Note: the PDK is modified. The flow below ran on IHP SG13G2 with a modified .lib file, in which the cells' delays, pin capacitances and power were randomly rescaled. The results are therefore not those of the original IHP SG13G2. The other PDK files (.lef, .gds, wire RC) are unchanged.

**src/rtl/hslp_pkg.sv**
```systemverilog
// -----------------------------------------------------------------------------
// hslp_pkg
// Shared types and helpers for the sequential HSLP approximate-multiply
// controller: FSM state encoding, the 2-bit partial-product step index, the
// per-step shift weights and the nibble selectors that map a step onto the
// operand halves.
// -----------------------------------------------------------------------------
package hslp_pkg;

  typedef enum logic [1:0] {
    IDLE = 2'd0,
    CALC = 2'd1,
    DONE = 2'd2
  } state_t;

  typedef logic [1:0] step_t;

  // Step bit1 selects the A nibble, bit0 selects the B nibble.
  localparam step_t STEP_LL = 2'd0;
  localparam step_t STEP_LH = 2'd1;
  localparam step_t STEP_HL = 2'd2;
  localparam step_t STEP_HH = 2'd3;

  localparam logic [3:0] SHIFT_LL = 4'd0;
  localparam logic [3:0] SHIFT_LH = 4'd4;
  localparam logic [3:0] SHIFT_HL = 4'd4;
  localparam logic [3:0] SHIFT_HH = 4'd8;

  function automatic logic [3:0] step_shift(input step_t s);
    logic [3:0] r;
    case (s)
      STEP_LL: r = SHIFT_LL;
      STEP_LH: r = SHIFT_LH;
      STEP_HL: r = SHIFT_HL;
      default: r = SHIFT_HH;
    endcase
    return r;
  endfunction

  function automatic logic [3:0] nib_a(input logic [7:0] v, input step_t s);
    return s[1] ? v[7:4] : v[3:0];
  endfunction

  function automatic logic [3:0] nib_b(input logic [7:0] v, input step_t s);
    return s[0] ? v[7:4] : v[3:0];
  endfunction

endpackage

```
**src/rtl/hslp_step_sel.sv**
```systemverilog
// -----------------------------------------------------------------------------
// hslp_step_sel
// Combinational next-live-step finder.
//   a, b        : operand bytes the steps are evaluated against
//   cur         : current step index
//   from_start  : 1 = search all steps from LL, 0 = only steps above cur
//   next        : lowest qualifying live step (STEP_LL when none)
//   none        : no qualifying live step exists
// A step is live when skipping is disabled or both its nibbles are nonzero.
// -----------------------------------------------------------------------------
module hslp_step_sel
  import hslp_pkg::*;
#(
  parameter int ZERO_SKIP = 1
) (
  input  logic [7:0] a,
  input  logic [7:0] b,
  input  step_t      cur,
  input  logic       from_start,
  output step_t      next,
  output logic       none
);

  logic [3:0] live;
  logic [3:0] cand;

  for (genvar gi = 0; gi < 4; gi++) begin : g_step
    localparam step_t S = step_t'(gi);
    assign live[gi] = (ZERO_SKIP == 0) ||
                      ((nib_a(a, S) != 4'd0) && (nib_b(b, S) != 4'd0));
    assign cand[gi] = live[gi] && (from_start || (S > cur));
  end

  // Scan downwards so the lowest candidate wins.
  always_comb begin
    next = STEP_LL;
    none = 1'b1;
    for (int i = 3; i >= 0; i--) begin
      if (cand[i]) begin
        next = step_t'(i);
        none = 1'b0;
      end
    end
  end

endmodule

```
**src/rtl/hslp_seq_ctrl.sv**
```systemverilog
// -----------------------------------------------------------------------------
// hslp_seq_ctrl
// Sequential 8x8 approximate multiply built on one shared external 4x4
// sub-multiplier. The four nibble partials (LL, LH, HL, HH) are issued one per
// cycle, each with its own approximation mode, and accumulated with their
// shift weights into a 16-bit wrapping sum.
//   clk, rst_n           : clock, asynchronous active-low reset
//   in_valid/in_ready    : operand handshake, a/b sampled on acceptance
//   mul_en/a/b/mode      : sub-multiplier issue (all zero when not issuing)
//   mul_prod             : sub-multiplier result, same cycle as the issue
//   out_valid/out_ready  : result handshake, prod held until accepted
// Parameters: MODE_MAP bit per step (1 = ap2-class, 0 = ap1-class),
//             ZERO_SKIP (1 = skip partials with a zero nibble operand).
// -----------------------------------------------------------------------------
module hslp_seq_ctrl
  import hslp_pkg::*;
#(
  parameter logic [3:0] MODE_MAP  = 4'b0001,
  parameter int         ZERO_SKIP = 1
) (
  input  logic        clk,
  input  logic        rst_n,
  input  logic        in_valid,
  output logic        in_ready,
  input  logic [7:0]  a,
  input  logic [7:0]  b,
  output logic        mul_en,
  output logic [3:0]  mul_a,
  output logic [3:0]  mul_b,
  output logic        mul_mode,
  input  logic [7:0]  mul_prod,
  output logic        out_valid,
  input  logic        out_ready,
  output logic [15:0] prod
);

  state_t      state;
  logic [7:0]  a_reg;
  logic [7:0]  b_reg;
  step_t       step;
  logic [15:0] acc;

  logic [7:0]  sel_a;
  logic [7:0]  sel_b;
  logic        sel_start;
  step_t       sel_next;
  logic        sel_none;
  logic [15:0] acc_sum;

  // While idle the selector looks at the live port operands so the first
  // step is known at the accept edge; afterwards it follows the latched copy.
  assign sel_a     = (state == IDLE) ? a : a_reg;
  assign sel_b     = (state == IDLE) ? b : b_reg;
  assign sel_start = (state != CALC);

  hslp_step_sel #(
    .ZERO_SKIP (ZERO_SKIP)
  ) u_step_sel (
    .a          (sel_a),
    .b          (sel_b),
    .cur        (step),
    .from_start (sel_start),
    .next       (sel_next),
    .none       (sel_none)
  );

  // Wraps modulo 2^16: approximate partials may exceed the exact range.
  assign acc_sum = acc + ({8'h00, mul_prod} << step_shift(step));

  always_ff @(posedge clk or negedge rst_n) begin
    if (!rst_n) begin
      state     <= IDLE;
      a_reg     <= 8'h00;
      b_reg     <= 8'h00;
      step      <= STEP_LL;
      acc       <= 16'h0000;
      in_ready  <= 1'b1;
      out_valid <= 1'b0;
      prod      <= 16'h0000;
      mul_en    <= 1'b0;
      mul_a     <= 4'h0;
      mul_b     <= 4'h0;
      mul_mode  <= 1'b0;
    end else begin
      case (state)
        IDLE: begin
          if (in_valid && in_ready) begin
            a_reg    <= a;
            b_reg    <= b;
            acc      <= 16'h0000;
            in_ready <= 1'b0;
            if (sel_none) begin
              state     <= DONE;
              prod      <= 16'h0000;
              out_valid <= 1'b1;
            end else begin
              state    <= CALC;
              step     <= sel_next;
              mul_en   <= 1'b1;
              mul_a    <= nib_a(a, sel_next);
              mul_b    <= nib_b(b, sel_next);
              mul_mode <= MODE_MAP[sel_next];
            end
          end
        end
        CALC: begin
          acc <= acc_sum;
          if (sel_none) begin
            state     <= DONE;
            prod      <= acc_sum;
            out_valid <= 1'b1;
            mul_en    <= 1'b0;
            mul_a     <= 4'h0;
            mul_b     <= 4'h0;
            mul_mode  <= 1'b0;
          end else begin
            step     <= sel_next;
            mul_a    <= nib_a(a_reg, sel_next);
            mul_b    <= nib_b(b_reg, sel_next);
            mul_mode <= MODE_MAP[sel_next];
          end
        end
        DONE: begin
          if (out_ready) begin
            state     <= IDLE;
            out_valid <= 1'b0;
            in_ready  <= 1'b1;
          end
        end
        default: begin
          state     <= IDLE;
          in_ready  <= 1'b1;
          out_valid <= 1'b0;
          mul_en    <= 1'b0;
          mul_a     <= 4'h0;
          mul_b     <= 4'h0;
          mul_mode  <= 1'b0;
        end
      endcase
    end
  end

endmodule

```
**config.mk**
```make
export PLATFORM = ihp-sg13g2
export DESIGN_NAME = hslp_seq_ctrl
export DESIGN_NICKNAME = d
export VERILOG_FILES = /design/src/rtl/hslp_pkg.sv /design/src/rtl/hslp_step_sel.sv /design/src/rtl/hslp_seq_ctrl.sv
export SDC_FILE = /design/constraint.sdc
export NUM_CORES = 1
export LEC_CHECK = 0
export BUFFER_PORTS_ARGS = -buffer_cell sg13g2_buf_2
export CORE_MARGIN = 18
export CORE_UTILIZATION = 42
export CTS_CLUSTER_DIAMETER = 30
export CTS_CLUSTER_SIZE = 5
export DETAILED_ROUTE_END_ITERATION = 10
export LIB_FILES = /design/modified/sg13g2_stdcell_typ_1p20V_25C.lib
export SYNTH_ARGS = -nofsm -noshare
export SYNTH_HDL_FRONTEND = slang
export SYNTH_SLANG_ARGS = --single-unit
```
**constraint.sdc**
```tcl
create_clock -name clk -period 6.65 [get_ports clk]
set_clock_uncertainty 0.05 [all_clocks]
set_input_delay 0.665 -clock clk [delete_from_list [all_inputs] [get_ports clk]]
set_output_delay 0.665 -clock clk [all_outputs]
set_load 0.02 [all_outputs]
```
**ihp-sg13g2_excerpts/config.mk**
```make
# From ihp-sg13g2/config.mk (excerpt)
# A value set with ?= is a default, which the design's own settings replace.
export DONT_USE_CELLS += \
sg13g2_lgcp_1 \
sg13g2_sighold \
sg13g2_slgcp_1 \
sg13g2_dfrbp_2
export IO_PLACER_V ?= Metal2
export IO_PLACER_H ?= Metal3
export MIN_ROUTING_LAYER    ?= Metal2
export MAX_ROUTING_LAYER    ?= Metal5
```
**ihp-sg13g2_excerpts/tech.lef**
```lef
# From ihp-sg13g2/lef/sg13g2_tech.lef (excerpt)
LAYER Metal1
  TYPE ROUTING ;
  DIRECTION HORIZONTAL ;
  PITCH 0.42 ;
  WIDTH 0.16 ;
END Metal1
LAYER Metal2
  TYPE ROUTING ;
  DIRECTION VERTICAL ;
  PITCH 0.48 ;
  WIDTH 0.20 ;
END Metal2
LAYER Metal3
  TYPE ROUTING ;
  DIRECTION HORIZONTAL ;
  PITCH 0.42 ;
  WIDTH 0.20 ;
END Metal3
LAYER Metal4
  TYPE ROUTING ;
  DIRECTION VERTICAL ;
  PITCH 0.48 ;
  WIDTH 0.20 ;
END Metal4
LAYER Metal5
  TYPE ROUTING ;
  DIRECTION HORIZONTAL ;
  PITCH 0.42 ;
  WIDTH 0.20 ;
END Metal5
# From ihp-sg13g2/lef/sg13g2_stdcell.lef (excerpt)
SITE CoreSite
  CLASS CORE ;
  SIZE 0.48 BY 3.78 ;
END CoreSite
```
**ihp-sg13g2_excerpts/setRC.tcl**
```tcl
# From ihp-sg13g2/setRC.tcl (excerpt)
# kohm/um and pF/um, for estimates until the routed wires are extracted.
set_layer_rc -layer Metal2 -resistance 2.53519E-03 -capacitance 1.69121E-04
set_layer_rc -layer Metal3 -resistance 1.54329E-03 -capacitance 1.82832E-04
set_layer_rc -layer Metal4 -resistance 6.31424E-04 -capacitance 1.66454E-04
set_layer_rc -layer Metal5 -resistance 6.84051E-04 -capacitance 8.57431E-05
set_wire_rc -signal -resistance 2.07259E-03 -capacitance 1.73072E-04
set_wire_rc -clock -resistance 2.48603E-03 -capacitance 1.44812E-04
```
**ihp-sg13g2_excerpts/modified/cells.lib**
```liberty
/* modified .lib (not the original values) */
/* Excerpt of the modified library that the flow read. Cells: for some kinds of gate, the type with
   the most total area after synthesis of run 1. It also covers part of the worst setup path after
   synthesis of run 1. Some of that path's arcs have their delay table, with only the index points
   near the path's slews and loads. Of an arc's conditions, only those that set its delay on the
   path are kept. Further tables are examples, with their first few index points only. Other cells,
   attributes and tables are omitted. */
/* /design/modified/sg13g2_stdcell_typ_1p20V_25C.lib (modified) */
library (sg13g2_stdcell_typ_1p20V_25C) {
  delay_model : table_lookup;
  capacitive_load_unit (1,pf);
  leakage_power_unit : "1pW";
  time_unit : "1ns";
  voltage_unit : "1V";
  input_threshold_pct_fall : 50;
  input_threshold_pct_rise : 50;
  nom_voltage : 1.2;
  output_threshold_pct_fall : 50;
  output_threshold_pct_rise : 50;
  slew_lower_threshold_pct_fall : 20;
  slew_lower_threshold_pct_rise : 20;
  slew_upper_threshold_pct_fall : 80;
  slew_upper_threshold_pct_rise : 80;
  power_lut_template (POWER_7x7ds1) {
    variable_1 : input_transition_time;
    variable_2 : total_output_net_capacitance;
  }
  lu_table_template (TIMING_DELAY_7x7ds1) {
    variable_1 : input_net_transition;
    variable_2 : total_output_net_capacitance;
  }
  power_lut_template (passive_POWER_7x1ds1) {
    variable_1 : input_transition_time;
  }
  cell (sg13g2_a21o_1) {
    area : 12.7008;
    cell_leakage_power : 118.722;
    pin (X) {
      direction : "output";
      function : "((A1*A2)+B1)";
    }
    pin (A1) {
      direction : "input";
      capacitance : 0.00312522;
      rise_capacitance : 0.00311648;
      fall_capacitance : 0.00313397;
    }
    pin (A2) {
      direction : "input";
      capacitance : 0.00322844;
      rise_capacitance : 0.0032791;
      fall_capacitance : 0.00317777;
    }
    pin (B1) {
      direction : "input";
      capacitance : 0.00302637;
      rise_capacitance : 0.00310035;
      fall_capacitance : 0.00295241;
    }
  }
  cell (sg13g2_a22oi_1) {
    area : 10.8486;
    pin (Y) {
      direction : "output";
      function : "!((A1*A2)+(B1*B2))";
      timing () {
        related_pin : "A2";
        timing_sense : negative_unate;
        timing_type : combinational;
        when : "(A1 * B1)";
        cell_fall (TIMING_DELAY_7x7ds1) {
          index_1 ("0.0186, 0.0966");
          index_2 ("0.001, 0.0234");
          values ( \
            "0.0517691, 0.153387", \
            "0.0840711, 0.193332" \
          );
        }
      }
    }
    pin (A1) {
      direction : "input";
      capacitance : 0.00356915;
      rise_capacitance : 0.00354266;
      fall_capacitance : 0.00359565;
    }
    pin (A2) {
      direction : "input";
      capacitance : 0.00356004;
      rise_capacitance : 0.00361912;
      fall_capacitance : 0.00350098;
    }
    pin (B1) {
      direction : "input";
      capacitance : 0.00349355;
      rise_capacitance : 0.00365131;
      fall_capacitance : 0.0033358;
    }
    pin (B2) {
      direction : "input";
      capacitance : 0.0034677;
      rise_capacitance : 0.00354061;
      fall_capacitance : 0.0033948;
    }
  }
  cell (sg13g2_and3_1) {
    area : 12.7008;
    cell_leakage_power : 148.129;
    pin (X) {
      direction : "output";
      function : "(A*B*C)";
      timing () {
        related_pin : "A";
        timing_sense : positive_unate;
        timing_type : combinational;
        cell_rise (TIMING_DELAY_7x7ds1) {
          index_1 ("0.0186, 0.0966, 0.174");
          index_2 ("0.001, 0.0234, 0.039");
          values ( \
            "0.0737183, 0.135717, 0.171766", \
            "0.099794, 0.162211, 0.198497", \
            "0.118776, 0.182452, 0.218755" \
          );
        }
      }
    }
    pin (A) {
      direction : "input";
      capacitance : 0.00238358;
      rise_capacitance : 0.00237688;
      fall_capacitance : 0.00239026;
    }
    pin (B) {
      direction : "input";
      capacitance : 0.00236355;
      rise_capacitance : 0.00240314;
      fall_capacitance : 0.00232395;
    }
    pin (C) {
      direction : "input";
      capacitance : 0.00237113;
      rise_capacitance : 0.00242201;
      fall_capacitance : 0.00232025;
    }
  }
  cell (sg13g2_buf_1) {
    area : 7.2576;
    cell_leakage_power : 144.515;
    pin (X) {
      direction : "output";
      function : "A";
    }
    pin (A) {
      direction : "input";
      capacitance : 0.00237656;
      rise_capacitance : 0.00240737;
      fall_capacitance : 0.00234575;
    }
  }
  cell (sg13g2_buf_8) {
    area : 23.5872;
    pin (X) {
      direction : "output";
      function : "A";
      timing () {
        related_pin : "A";
        timing_sense : positive_unate;
        timing_type : combinational;
        cell_rise (TIMING_DELAY_7x7ds1) {
          index_1 ("0.0186, 0.0966");
          index_2 ("0.001, 0.1872");
          values ( \
            "0.045255, 0.104256", \
            "0.0758796, 0.135833" \
          );
        }
      }
    }
    pin (A) {
      direction : "input";
      capacitance : 0.00899407;
      rise_capacitance : 0.00914429;
      fall_capacitance : 0.00884386;
    }
  }
  cell (sg13g2_dfrbpq_1) {
    area : 48.9888;
    cell_leakage_power : 469.675;
    pin (Q) {
      direction : "output";
      function : "IQ";
      timing () {
        related_pin : "CLK";
        timing_sense : non_unate;
        timing_type : rising_edge;
        cell_rise (TIMING_DELAY_7x7ds1) {
          index_1 ("0.0186, 0.0966");
          index_2 ("0.001, 0.0234, 0.039");
          values ( \
            "0.159438, 0.225987, 0.270169", \
            "0.197761, 0.264896, 0.309197" \
          );
        }
      }
    }
    pin (CLK) {
      direction : "input";
      capacitance : 0.00271429;
      rise_capacitance : 0.00290996;
      fall_capacitance : 0.002486;
      internal_power () {
        rise_power (passive_POWER_7x1ds1) {
          index_1 ("0.0186, 0.0966, 0.174");
          values ( \
            "0.00872697, 0.0084218, 0.00844265" \
          );
        }
      }
    }
    pin (D) {
      direction : "input";
      capacitance : 0.00139123;
      rise_capacitance : 0.00138134;
      fall_capacitance : 0.00140113;
    }
    pin (RESET_B) {
      direction : "input";
      capacitance : 0.00498493;
      rise_capacitance : 0.00499466;
      fall_capacitance : 0.00497681;
    }
    ff (IQ,IQN) {
      clear : "RESET_B'";
      clocked_on : "CLK";
      next_state : "D";
    }
  }
  cell (sg13g2_inv_1) {
    area : 5.4432;
    cell_leakage_power : 80.0141;
    pin (Y) {
      direction : "output";
      function : "!(A)";
      timing () {
        related_pin : "A";
        timing_sense : negative_unate;
        timing_type : combinational;
        cell_rise (TIMING_DELAY_7x7ds1) {
          index_1 ("0.0186, 0.0966");
          index_2 ("0.001, 0.0234, 0.039");
          values ( \
            "0.0146009, 0.0602768, 0.0909773", \
            "0.0282817, 0.0904391, 0.122363" \
          );
        }
      }
    }
    pin (A) {
      direction : "input";
      capacitance : 0.00243733;
      rise_capacitance : 0.00248132;
      fall_capacitance : 0.00239335;
    }
  }
  cell (sg13g2_mux2_1) {
    area : 18.144;
    cell_leakage_power : 211.852;
    pin (X) {
      direction : "output";
      function : "(!S*A0)+(S*A1)";
      internal_power () {
        related_pin : "S";
        rise_power (POWER_7x7ds1) {
          index_1 ("0.0186, 0.0966, 0.174");
          index_2 ("0.001, 0.0234");
          values ( \
            "0.00753372, 0.00784962", \
            "0.00745791, 0.00775779", \
            "0.00743201, 0.00767313" \
          );
        }
      }
    }
    pin (A0) {
      direction : "input";
      capacitance : 0.0030308;
      rise_capacitance : 0.00307708;
      fall_capacitance : 0.00298451;
    }
    pin (A1) {
      direction : "input";
      capacitance : 0.00314422;
      rise_capacitance : 0.00319032;
      fall_capacitance : 0.00309813;
    }
    pin (S) {
      direction : "input";
      capacitance : 0.00550484;
      rise_capacitance : 0.00555528;
      fall_capacitance : 0.00545439;
    }
  }
  cell (sg13g2_mux2_2) {
    area : 19.9584;
    pin (X) {
      direction : "output";
      function : "(!S*A0)+(S*A1)";
      timing () {
        related_pin : "A1";
        timing_sense : positive_unate;
        timing_type : combinational;
        cell_rise (TIMING_DELAY_7x7ds1) {
          index_1 ("0.0186, 0.0966");
          index_2 ("0.001, 0.0468");
          values ( \
            "0.0725304, 0.144084", \
            "0.10365, 0.176375" \
          );
        }
      }
    }
    pin (A0) {
      direction : "input";
      capacitance : 0.00302157;
      rise_capacitance : 0.00306459;
      fall_capacitance : 0.00297853;
    }
    pin (A1) {
      direction : "input";
      capacitance : 0.00313404;
      rise_capacitance : 0.00317722;
      fall_capacitance : 0.00309087;
    }
    pin (S) {
      direction : "input";
      capacitance : 0.00549598;
      rise_capacitance : 0.00554657;
      fall_capacitance : 0.00544537;
    }
  }
  cell (sg13g2_nand2_1) {
    area : 7.2576;
    cell_leakage_power : 78.8082;
    pin (Y) {
      direction : "output";
      function : "!(A*B)";
      timing () {
        related_pin : "A";
        timing_sense : negative_unate;
        timing_type : combinational;
        cell_rise (TIMING_DELAY_7x7ds1) {
          index_1 ("0.0186, 0.0966, 0.174");
          index_2 ("0.001, 0.0234, 0.039");
          values ( \
            "0.0209006, 0.0799115, 0.119688", \
            "0.0402092, 0.119152, 0.160348", \
            "0.049845, 0.150243, 0.196359" \
          );
        }
      }
    }
    pin (A) {
      direction : "input";
      capacitance : 0.00328996;
      rise_capacitance : 0.00333751;
      fall_capacitance : 0.00324241;
    }
    pin (B) {
      direction : "input";
      capacitance : 0.00339506;
      rise_capacitance : 0.00352947;
      fall_capacitance : 0.00326063;
    }
  }
  cell (sg13g2_nor2_1) {
    area : 7.2576;
    cell_leakage_power : 124.385;
    pin (Y) {
      direction : "output";
      function : "!(A+B)";
    }
    pin (A) {
      direction : "input";
      capacitance : 0.00294946;
      rise_capacitance : 0.00292181;
      fall_capacitance : 0.0029771;
    }
    pin (B) {
      direction : "input";
      capacitance : 0.00283149;
      rise_capacitance : 0.00290299;
      fall_capacitance : 0.00275998;
    }
  }
  cell (sg13g2_nor4_2) {
    area : 21.7728;
    pin (Y) {
      direction : "output";
      function : "!(A+B+C+D)";
      timing () {
        related_pin : "A";
        timing_sense : negative_unate;
        timing_type : combinational;
        cell_rise (TIMING_DELAY_7x7ds1) {
          index_1 ("0.0966, 0.174, 0.3294");
          index_2 ("0.001, 0.0468, 0.078");
          values ( \
            "0.151693, 0.457453, 0.66285", \
            "0.170179, 0.479136, 0.684766", \
            "0.19529, 0.517231, 0.723534" \
          );
        }
      }
    }
    pin (A) {
      direction : "input";
      capacitance : 0.00558611;
      rise_capacitance : 0.00552158;
      fall_capacitance : 0.00565064;
    }
    pin (B) {
      direction : "input";
      capacitance : 0.00554565;
      rise_capacitance : 0.00552882;
      fall_capacitance : 0.00556246;
    }
    pin (C) {
      direction : "input";
      capacitance : 0.0055019;
      rise_capacitance : 0.00552915;
      fall_capacitance : 0.00547465;
    }
    pin (D) {
      direction : "input";
      capacitance : 0.00536795;
      rise_capacitance : 0.00554712;
      fall_capacitance : 0.00518878;
    }
  }
  cell (sg13g2_o21ai_1) {
    area : 9.072;
    cell_leakage_power : 193.759;
    pin (Y) {
      direction : "output";
      function : "!((A1+A2)*B1)";
      timing () {
        related_pin : "A1";
        timing_sense : negative_unate;
        timing_type : combinational;
        cell_rise (TIMING_DELAY_7x7ds1) {
          index_1 ("0.0186, 0.0966, 0.174");
          index_2 ("0.001, 0.0234");
          values ( \
            "0.0761993, 0.254935", \
            "0.108697, 0.291876", \
            "0.129828, 0.323492" \
          );
        }
      }
      internal_power () {
        related_pin : "B1";
        rise_power (POWER_7x7ds1) {
          index_1 ("0.0186, 0.0966, 0.174");
          index_2 ("0.001, 0.0234, 0.039");
          values ( \
            "0.0019678, 0.00256453, 0.00255567", \
            "0.00178959, 0.00229028, 0.00233556", \
            "0.00196188, 0.0021222, 0.00228064" \
          );
        }
      }
    }
    pin (A1) {
      direction : "input";
      capacitance : 0.00364127;
      rise_capacitance : 0.00374131;
      fall_capacitance : 0.00354123;
    }
    pin (A2) {
      direction : "input";
      capacitance : 0.00360785;
      rise_capacitance : 0.00380974;
      fall_capacitance : 0.00340595;
    }
    pin (B1) {
      direction : "input";
      capacitance : 0.0034664;
      rise_capacitance : 0.00356359;
      fall_capacitance : 0.00336921;
    }
  }
  cell (sg13g2_or2_1) {
    area : 9.072;
    cell_leakage_power : 135.576;
    pin (X) {
      direction : "output";
      function : "(A+B)";
      timing () {
        related_pin : "A";
        timing_sense : positive_unate;
        timing_type : combinational;
        cell_rise (TIMING_DELAY_7x7ds1) {
          index_1 ("0.0186, 0.0966, 0.174");
          index_2 ("0.001, 0.0234");
          values ( \
            "0.0535484, 0.116224", \
            "0.0888539, 0.152027", \
            "0.111622, 0.175621" \
          );
        }
      }
    }
    pin (A) {
      direction : "input";
      capacitance : 0.00246875;
      rise_capacitance : 0.0024593;
      fall_capacitance : 0.00247819;
    }
    pin (B) {
      direction : "input";
      capacitance : 0.00229712;
      rise_capacitance : 0.00234896;
      fall_capacitance : 0.00224527;
    }
  }
  cell (sg13g2_xnor2_1) {
    area : 14.5152;
    cell_leakage_power : 223.982;
    pin (Y) {
      direction : "output";
      function : "!(A^B)";
      timing () {
        related_pin : "A";
        timing_sense : non_unate;
        timing_type : combinational;
        cell_rise (TIMING_DELAY_7x7ds1) {
          index_1 ("0.0186, 0.0966");
          index_2 ("0.001, 0.0234");
          values ( \
            "0.0707149, 0.24234", \
            "0.106519, 0.284158" \
          );
        }
      }
    }
    pin (A) {
      direction : "input";
      capacitance : 0.0047223;
      rise_capacitance : 0.00475018;
      fall_capacitance : 0.00469442;
    }
    pin (B) {
      direction : "input";
      capacitance : 0.00427418;
      rise_capacitance : 0.00429207;
      fall_capacitance : 0.00425629;
    }
  }
}
```
Results with the modified .lib:
# == Cells and area after synthesis of run 1, for the excerpt's cell types ==
# synth_cells_by_type
lib_cell,n,area_um2
dfrbpq_1,64,3135.3
mux2_1,46,834.6
o21ai_1,43,390.1
nand2_1,41,297.6
a21o_1,20,254.0
buf_1,34,246.8
xnor2_1,15,217.7
nor2_1,27,196.0
and3_1,10,127.0
a22oi_1,10,108.5
inv_1,19,103.4
buf_8,2,47.2
or2_1,4,36.3
nor4_2,1,21.8
mux2_2,1,20.0
types not in the excerpt (17),133,1408.0
all cells,470,7444.1

# == Slew, load and delay along the worst setup path after synthesis of run 1 ==
# No wires, ideal clock.
# synth_path_start
path_type,in2reg
port_arrival_ns,0.6650
# synth_arcs
lib_cell,arc,edge_in_out,input_slew_ns,fanout,output_load_pF,arc_delay_ns,t_out_ns
buf_8,A to X,rise to rise,0.0000,9,0.0289,0.0468,0.7118
mux2_2,A1 to X,rise to rise,0.0219,3,0.0095,0.0872,0.7989
a22oi_1,A2 to Y,rise to fall,0.0356,4,0.0126,0.1125,0.9114
a221oi_1,B2 to Y,fall to rise,0.1066,1,0.0034,0.1715,1.0829
a221oi_1,B1 to Y,rise to fall,0.1239,4,0.0150,0.1648,1.2477
o21ai_1,A1 to Y,fall to rise,0.1459,1,0.0028,0.1374,1.3851
buf_2,A to X,rise to rise,0.0870,6,0.0195,0.0953,1.4804
a221oi_1,A1 to Y,rise to fall,0.0430,2,0.0082,0.1022,1.5826
nor4_2,A to Y,fall to rise,0.1032,8,0.0259,0.3198,1.9025
o21ai_1,B1 to Y,rise to fall,0.3074,1,0.0034,0.1053,2.0078
a221oi_1,B1 to Y,fall to rise,0.0874,4,0.0136,0.2502,2.2580
a21o_1,A2 to X,rise to rise,0.2536,1,0.0036,0.1813,2.4393
a22oi_1,A2 to Y,rise to fall,0.0377,1,0.0014,0.0615,2.5008
# synth_path_end
arrival_ns,2.5008
required_ns,6.4698
setup_slack_ns,3.9690

Results with the modified .lib:
==> run metrics, run 1 <==
DP Cell Count 523; ANT nets after route 0; FMAX 337.1 MHz; critical-path maximum fanout 8; Routed WL 14.68 mm; Root Buffer buf_4; endpoint kind of the worst setup timing path flop; Avg Vias per Cell 6.706; maximum number of pins on one net before global-route repair 17; largest incremental delay on the critical path 0.41 ns; Resized cells post-CTS 0; inserted tap cell count 0; routability congestion estimate 0.4956; I/O Buffers 55; total vias in the final route 3,621; Area Overhead vs Synth 11.19%; number of warning messages in the yosys log 1; cell-internal power 1.036 mW; leftover overflow at the end of global routing 0; clock latency reported for the late side of the worst-skew pair 0.27 ns; startpoint of the lowest-slack hold path prod[4]; Seq cells post-synth 64; Synth Net Count 498; type of the worst setup path in2reg; Cell Pwr Density 199.2 nW/µm²; combined area of all synthesized cells 7444 µm²; placed cell areas 7885 µm²; detail-routed net length per standard cell 27.19 µm; critical path startpoint mul_prod[4]; count of unique library cells instantiated by Yosys 32; remaining design rule violation count 0; diodes inserted 0; starting density of the core 43.72%; sum of net half-perimeters after detailed placement 11.32 mm; Die Y-Extent 169.1 µm; Final Cycle Share 44.61%; core area 17,030 µm²; clock tree from TritonCTS built; pins over their fanout limit 1; first-pass GRT wire length 23.62 mm; post-route cell area 8277 µm²; number of max-capacitance violations reported 0; Gate power share 43.5%; antenna violations before repair 0; final-report max-slew violation count 0; remaining max-slew budget at the tightest pin 81.57%; Arrival @ worst endpoint 3.05 ns; cell with the largest stage delay on the worst path nor4_2; Post-Synthesis Cells 470; Hold Buf Count CTS 0; Nets 570; sink count of the clock tree 64; syn_area_per_cell 15.84 µm²; largest registers ranked by flip-flop count acc: 16 flops, prod: 16 flops; kind of cell adding the most delay to the critical path compound AO/OA/AOI/OAI gates; Net Switching 0.6122 mW; IO Pins 56; total die area 28,610 µm²; GRT Util Overall 7.219%; Worst-path clk slew 0.02 ns; number of buffers and inverters on the critical path 1; H-tree levels 4; vias in the first global route 3,685; final-report setup violation count 0; sequential share of the synthesized area 42.12%; First-pass DRT Iterations 4; Period minus WS final 2.967 ns; startpoint type of the worst setup path input port; violations in the final reports fanout limit; drt initial violations 208; width of the die 169.1 µm; P_leak 484.6 nW; Worst R2R Setup Slack 3.68 ns; Switching Share 37.13%; worst setup timing slack at the placement stage 3.457 ns; CTS buffer count 17; overall power of the completed layout 1.649 mW; post-layout worst setup margin 3.683 ns; Post-CTS Setup Repair Bufs 0; top flip-flop cell by instance count after synthesis dfrbpq_1; Hold/Removal Path Class reg2reg; critical path's most frequent cell a221oi_1; startpoint of the worst-slack reg-to-reg timing path step[1]; unrepaired setup endpoints after global routing no; status finished with violations; share of total power in the clock network 15.1%; relative contribution of sequential cells to total power 41.4%; number of standard cells in the final layout excluding fillers 540; required time at the worst-slack endpoint 6.74 ns; Setup Total Neg Slack 0 ns; final-report hold violation count 0; fraction of layout cells with a size suffix above 1 14.07%; Placement Rows 34; worst-case vdd ir drop 0.001943 V; buffer levels on the longest clock path 2; critical-path cell list buf_2 > mux2_2 > a22oi_1 > a221oi_1 > a221oi_1 > o21ai_1 > a221oi_1 > nor4_2 > o21ai_1 > a221oi_1 > a21o_1 > a22oi_1; worst slew pin tran 0.4620 ns
## power groups by stage
stage / combinational [mW] / clock (mW) / sequential [mW]
after floorplan: 0.543 / 0 / 0.683
after global placement: 0.704 / 0 / 0.681
after detailed placement: 0.718 / 0 / 0.687
after CTS: 0.722 / 0.256 / 0.683
after global routing: 0.800 / 0.273 / 0.699
final: 0.718 / 0.249 / 0.682
## final timing paths
kind	end	cells past startpoint
setup / recovery	acc[15]	12
hold / removal	prod[4]	2
setup reg to reg	acc[15]	12
hold reg to reg	prod[4]	2
max in group asynchronous	prod[5]	4
min in group asynchronous	a_reg[2]	1
## worst reg2reg max path, stage delays in order (launching register included)
cell,delay (ns)
dfrbpq_1,0.27
buf_1,0.18
mux2_2,0.14
a22oi_1,0.13
a221oi_1,0.19
a221oi_1,0.20
o21ai_1,0.34
a221oi_1,0.23
nor4_2,0.41
o21ai_1,0.13
a221oi_1,0.31
a21o_1,0.20
a22oi_1,0.07
## metrics by stage
step                      utilization (%)  hold WS (ns)
after detailed placement            46.31        0.2289
after CTS                           48.61        0.2374
after global routing                48.61        0.2444
final                               48.61        0.2358
after floorplan                         -        0.2324
after global placement              46.31        0.2224
## Yosys cell counts, types with 2 or more instances
master | instances | area share, %
dfrbpq_1 | 64 | 42
mux2_1 | 46 | 11
o21ai_1 | 43 | 5.2
nand2_1 | 41 | 4.0
buf_1 | 34 | 3.3
a21oi_1 | 28 | 3.4
nor2_1 | 27 | 2.6
a21o_1 | 20 | 3.4
inv_1 | 19 | 1.4
xnor2_1 | 15 | 2.9
a221oi_1 | 14 | 2.7
nor4_1 | 12 | 1.8
nand3_1 | 11 | 1.3
nor3_1 | 11 | 1.3
xor2_1 | 11 | 2.1
a22oi_1 | 10 | 1.5
and3_1 | 10 | 1.7
nand2b_1 | 10 | 1.2
nor2b_1 | 10 | 1.2
and2_1 | 9 | 1.1
nand4_1 | 7 | 1.0
or2_1 | 4 | 0.49
and4_1 | 2 | 0.39
buf_2 | 2 | 0.24
buf_8 | 2 | 0.63
or3_1 | 2 | 0.34
## per-layer routing
layer,routed length (µm),part of all wire (%),vias up,GRT usage (%)
Metal5,10,0.068,-,0
Metal4,426,2.9,2,0.09569
Metal3,6641,45,74,11.64
Metal2,7603,52,1701,17.85
Metal1,-,-,1844,-
## cell type report
class                   count  area, µm²
fillers                  1009       8749
multi-input cells         347       3872
flip-flops and latches     64       3135
repair buffers             92      767.5
clock buffers              17      391.9
inverters                  20      110.7
## cell usage in the layout, fill, tap and decap left out, types with 4 or more instances in the layout
cell,netlist,final
nor2b_1,10,10
inv_1,19,19
a221oi_1,14,14
or2_1,4,4
a21o_1,20,20
nor3_1,11,11
buf_8,2,16
and3_1,10,10
mux2_1,46,46
xnor2_1,15,15
and2_1,9,9
nand3_1,11,11
xor2_1,11,11
buf_2,2,55
nand2_1,41,41
buf_1,34,37
a22oi_1,10,10
nand4_1,7,7
a21oi_1,28,28
nand2b_1,10,10
o21ai_1,43,43
dfrbpq_1,64,64
nor2_1,27,27
nor4_1,12,12
## kinds of logic after synthesis
family / Yosys count / synth area share [%]
xor+xnor: 26 / 5.070
compound gates: 115 / 16.25
flops: 64 / 42.12
buf+inv: 59 / 5.874
simple gates: 159 / 19.21
mux: 47 / 11.48
No activity file was read; power rests on OpenSTA's default activity.
==> run 2, diff against run 1 <==
- ABC_AREA: not set -> 1
- clock period: 6.65 -> 2.94 ns (I/O delays scaled with it)
Results with the modified .lib:
==> run metrics, run 2 <==
FMAX 436.1 MHz; drt initial violations 196; combined area of all synthesized cells 6652 µm²; Metal2 Wirelength 6.680 mm; clock tree from TritonCTS built; Area Overhead vs Synth 14.57%; startpoint type of the worst setup path flop; sink count of the clock tree 64; total die area 26,190 µm²; Hold Buf Count CTS 0; endpoint kind of the worst setup timing path flop; worst slew pin tran 0.4474 ns; cell with the most instances after synthesis nand2_1; Avg Vias per Cell 5.838; number of max-capacitance violations reported 0; post-layout worst setup margin 0.6471 ns; width of the die 161.8 µm; buffer levels on the longest clock path 2; Resized cells post-CTS 0; Post-CTS Setup Repair Bufs 0; Setup Total Neg Slack 0 ns; total Metal4 wirelength after detailed routing 443 µm; Routed WL 12.88 mm; sequential share of the synthesized area 47.14%; vias in the first global route 3,411; ANT nets after route 0; number of warning messages in the yosys log 1; maximum number of pins on one net before global-route repair 17; Cell Pwr Density 202.1 nW/µm²; worst setup timing slack at the placement stage 0.6725 ns; sum of net half-perimeters after detailed placement 10.24 mm; clock latency reported for the late side of the worst-skew pair 0.27 ns; antenna violations before repair 0; Synth Net Count 510; Arrival @ worst endpoint 2.39 ns; status finished with violations; total vias in the final route 3,310; GRT Util Overall 6.947%; startpoint of the worst-slack reg-to-reg timing path step[0]; diodes inserted 0; count of unique library cells instantiated by Yosys 24; starting density of the core 42.56%; top flip-flop cell by instance count after synthesis dfrbpq_1; detail-routed net length per standard cell 22.71 µm; Period minus WS final 2.293 ns; Hold/Removal Path Class in2reg; pins over their fanout limit 1; CTS buffer count 17; most used cells in the layout excluding fill and tap cells nand2_1 (114), o21ai_1 (71), inv_1 (68), dfrbpq_1 (64); remaining design rule violation count 0; fraction of layout cells with a size suffix above 1 16.23%; Worst-path clk slew 0.03 ns; I/O Buffers 55; Seq cells post-synth 64; area occupied by registers 3135 µm²; startpoint of the lowest-slack hold path b[7]; IO Pins 56; Placement Rows 33; final-report max-slew violation count 0; type of the worst setup path reg2reg; remaining max-slew budget at the tightest pin 82.16%; Nets 597; most frequent standard cell in the layout excluding fill and tap cells nand2_1; amount of wire on Metal3 after detailed routing 5.734 mm; top cells by area in the synthesized netlist dfrbpq_1 (47%), nand2_1 (12%), o21ai_1 (9.7%), nand3_1 (7.5%), inv_1 (5.6%); final-report setup violation count 0; Final Cycle Share 77.99%; routability congestion estimate 0.4885; inserted tap cell count 0; unrepaired setup endpoints after global routing no; largest registers ranked by flip-flop count acc: 16 flops, prod: 16 flops; final-report hold violation count 0; syn_area_per_cell 13.80 µm²; core area 15,630 µm²; fillers 957; required time at the worst-slack endpoint 3.04 ns; violations in the final reports fanout limit; critical-path maximum fanout 8; P_leak 445.0 nW; H-tree levels 4; Post-synth top cells nand2_1 (114), o21ai_1 (71), inv_1 (68), dfrbpq_1 (64), nand3_1 (55); multi-input combinational cell area 2996 µm²; First-pass DRT Iterations 6; first-pass GRT wire length 20.87 mm; largest area contributor in the synthesized netlist dfrbpq_1; Worst R2R Setup Slack 0.65 ns; Yosys top cell area share 47.14%; Root Buffer buf_4; Die Y-Extent 161.8 µm; worst-case vdd ir drop 0.002851 V; Post-Synthesis Cells 482; leftover overflow at the end of global routing 0; critical path startpoint step[0]
==> run 2: path summary, 6_finish.rpt <==
kind	to	cells past startpoint
worst max-delay path	prod[15]	26
worst min-delay path	b_reg[7]	3
worst max register to register	prod[15]	26
worst min register to register	prod[15]	2
max in group asynchronous	prod[7]	4
min in group asynchronous	mul_a[1]	1
==> run 2: kinds of logic after synthesis <==
group / Yosys count / synth area share [%]
XOR/XNOR: 3 / 0.6547
AO/OA/AOI/OAI: 88 / 12.57
buffers and inverters: 85 / 7.829
multiplexers: 10 / 2.728
flip-flops: 64 / 47.14
AND/OR/NAND/NOR: 232 / 29.08
==> run 2: through the flow <==
stage | cells | util [%] | total power [mW] | hold slack, ns | cell area, µm²
after floorplan | 482 | - | 0.9583 | 0.2283 | 6652
after global placement | 550 | 46.26 | 0.9912 | 0.2365 | 7229
after detailed placement | 550 | 46.26 | 0.9927 | 0.2386 | 7229
after CTS | 567 | 48.76 | 1.552 | 0.1537 | 7620
after global routing | 567 | 48.76 | 1.599 | 0.1488 | 7620
final | 567 | 48.76 | 1.540 | 0.1630 | 7620
==> run 2: cell type report <==
class	instances	share of cell area, %
repair buffers	83	9.214
inverters	70	5.190
clock buffers	17	5.143
flip-flops and latches	64	41.14
multi-input cells	333	39.31
==> run 2: metal layers <==
| layer | track usage, % | up-vias | part of all wire (%) |
|---|---|---|---|
| Metal5 | 0 | - | 0.15 |
| Metal4 | 0 | 2 | 3.4 |
| Metal3 | 10.96 | 60 | 45 |
| Metal2 | 17.61 | 1463 | 52 |
| Metal1 | - | 1785 | - |
==> run 2: where the power goes <==
group          switching [mW]  internal [mW]
combinational          0.0447         0.0228
sequential                  0          0.918
clock                   0.241          0.313
total                   0.286           1.25
==> run 2: worst max-delay path: stages (launching register included) <==
cell and delay (ns):
dfrbpq_1 0.20, nor2_2 0.09, buf_1 0.18, nand3_1 0.14
inv_2 0.04, a21oi_1 0.08, inv_1 0.04, nand2_2 0.05
nand2_1 0.05, nand2_2 0.05, nand2_1 0.05, nand2_2 0.07
nand3_1 0.06, nand3_1 0.14, nand3_1 0.11, nand3_1 0.12
nand2_2 0.06, nand2_2 0.07, nand2_2 0.04, nand3_1 0.10
nand2_1 0.06, nand2_2 0.06, nand2_2 0.04, nand2_2 0.04
nand2_2 0.03, nand4_1 0.09, nand2_1 0.04
==> run 3, diff against run 2 <==
- clock period: 2.94 -> 1.9 ns (I/O delays scaled with it)
Results with the modified .lib:
==> run metrics, run 3 (synthesized netlist as in run 2, its figures left out) <==
P_leak 417.7 nW; post-layout worst setup margin -0.1031 ns; first-pass GRT wire length 22.94 mm; Arrival @ worst endpoint 2.08 ns; final-report hold violation count 0; share of total power in the clock network 38.3%; Worst-path clk slew 0.03 ns; Hold Path Sink b_reg[0]; Nets 672; clock latency reported for the late side of the worst-skew pair 0.27 ns; antenna violations before repair 0; I/O Buffers 55; Worst R2R Setup Slack -0.10 ns; placed cell areas 7425 µm²; buffer levels on the longest clock path 2; unrepaired setup endpoints after global routing yes; routability congestion estimate 0.4883; cell with the largest stage delay on the worst path dfrbpq_2; amount of wire on Metal3 after detailed routing 6.090 mm; Root Buffer buf_4; type of the worst setup path reg2reg; fillers 959; multi-input combinational cell area 3037 µm²; total vias in the final route 3,718; cell-internal power 2.009 mW; number of standard cells in the final layout excluding fillers 656; ANT nets after route 0; remaining design rule violation count 0; remaining max-slew budget at the tightest pin 90.61%; vias in the first global route 3,803; pins over their fanout limit 1; worst-case vdd ir drop 0.005360 V; FMAX 499.2 MHz; total Metal4 wirelength after detailed routing 575 µm; drt initial violations 267; endpoint kind of the worst setup timing path flop; number of max-capacitance violations reported 0; CTS buffer count 17; Switching Share 19.23%; sink count of the clock tree 64; number of buffers and inverters on the critical path 11; sum of net half-perimeters after detailed placement 10.37 mm; H-tree levels 4; final-report setup violation count 12; capturing point of the worst reg2reg path prod[9]; violations in the final reports fanout limit, setup timing; Cell Pwr Density 298.3 nW/µm²; detail-routed net length per standard cell 21.32 µm; worst slew pin tran 0.2354 ns; cells on worst reg2reg path 27; relative contribution of sequential cells to total power 57.1%; total die area 26,190 µm²; Avg Vias per Cell 5.668; instance count along the most critical hold path 2; largest incremental delay on the critical path 0.19 ns; clock tree from TritonCTS built; diodes inserted 0; startpoint type of the worst setup path flop; maximum number of pins on one net before global-route repair 17; IO Pins 56; most used cells in the layout excluding fill and tap cells buf_1 (111), nand2_1 (108), o21ai_1 (71), inv_1 (67), dfrbpq_1 (62); Area Overhead vs Synth 25.37%; status finished with violations; startpoint of the lowest-slack hold path b[0]; GRT Util Overall 7.573%; DP Cell Count 574; post-route cell area 8339 µm²; Net Switching 0.4783 mW; Placement Rows 33; most frequent standard cell in the layout excluding fill and tap cells buf_1; width of the die 161.8 µm; Die Y-Extent 161.8 µm; critical path's most frequent cell buf_1; worst setup timing slack at the placement stage -0.06310 ns; Gate power share 4.6%; core area 15,630 µm²; First-pass DRT Iterations 4; starting density of the core 42.56%; largest registers ranked by flip-flop count acc: 16 flops, prod: 16 flops; end-of-flow core utilization 53.36%; critical-path maximum fanout 6; required time at the worst-slack endpoint 1.98 ns; leftover overflow at the end of global routing 0; final-report max-slew violation count 0; inserted tap cell count 0; fraction of layout cells with a size suffix above 1 16.77%; Routed WL 13.99 mm; Final Cycle Share 105.4%; area occupied by registers 3139 µm²; startpoint of the worst-slack reg-to-reg timing path step[0]; Metal2 Wirelength 7.321 mm; Hold/Removal Path Class in2reg; kind of cell adding the most delay to the critical path simple AND/OR/NAND/NOR gates; hold slack 0.06039 ns; Period minus WS final 2.003 ns
[run 3: changes by cell type in the layout (fill, tap and decap cells not counted), sizes merged]
cell,previous run,this run
buf,100,189
[run 3: worst max-delay path by stage]
stage,from,end,slack (ns),cells past startpoint
6_report,step[0],prod[9],-0.10,27
5_1_grt,step[0],prod[9],-0.28,27
4_1_cts,step[1],prod[14],-0.02,22
3_5_place_dp,step[1],prod[14],-0.06,25
3_3_place_gp,step[1],prod[13],0.02,23
2_1_floorplan,step[0],prod[14],-0.0007,22
[run 3: power by group through the flow]
stage	Combinational, mW	Clock, mW	Sequential [mW]
after CTS	0.112	0.976	1.42
after detailed placement	0.106	0	1.43
final	0.114	0.953	1.42
after floorplan	0.0512	0	1.43
after global placement	0.104	0	1.43
after global routing	0.128	1.04	1.42
[run 3: final cells by class]
| class | instances | share of cell area, % |
|---|---|---|
| flip-flops and latches | 64 | 37.64 |
| clock buffers | 31 | 5.918 |
| repair buffers | 158 | 15.25 |
| multi-input cells | 333 | 36.42 |
| inverters | 70 | 4.765 |
[run 3: worst register-to-register path: cells and delay by family (launching register included)]
family | cells | stage delay [ns]
simple gates | 15 | 0.96
buf+inv | 11 | 0.59
flops | 1 | 0.19
compound gates | 1 | 0.10
[run 3: per-layer routing]
layer | up-vias | part of all wire, % | global-route usage, %
Metal4 | 0 | 4.1 | 0.08735
Metal1 | 1955 | - | -
Metal3 | 99 | 44 | 11.75
Metal2 | 1664 | 52 | 19.37
Metal5 | - | 0 | 0
[run 3: timing repair]
| action | 4_1_cts | 5_1_grt |
|---|---|---|
| cloned | 0 | 0 |
| hold buffers | 0 | 0 |
| setup endpoints to repair | 8 | 27 |
| pin swaps | 13 | 20 |
| gates resized for setup | 3 | 11 |
| setup buffers | 52 | 14 |
[run 3: metrics by stage]
step / power, mW / setup TNS, ns
after global placement: 1.535 / 0
after CTS: 2.507 / -0.05793
after detailed placement: 1.537 / -0.2208
after global routing: 2.588 / -3.165
after floorplan: 1.483 / -0.0006777
final: 2.487 / -0.6312
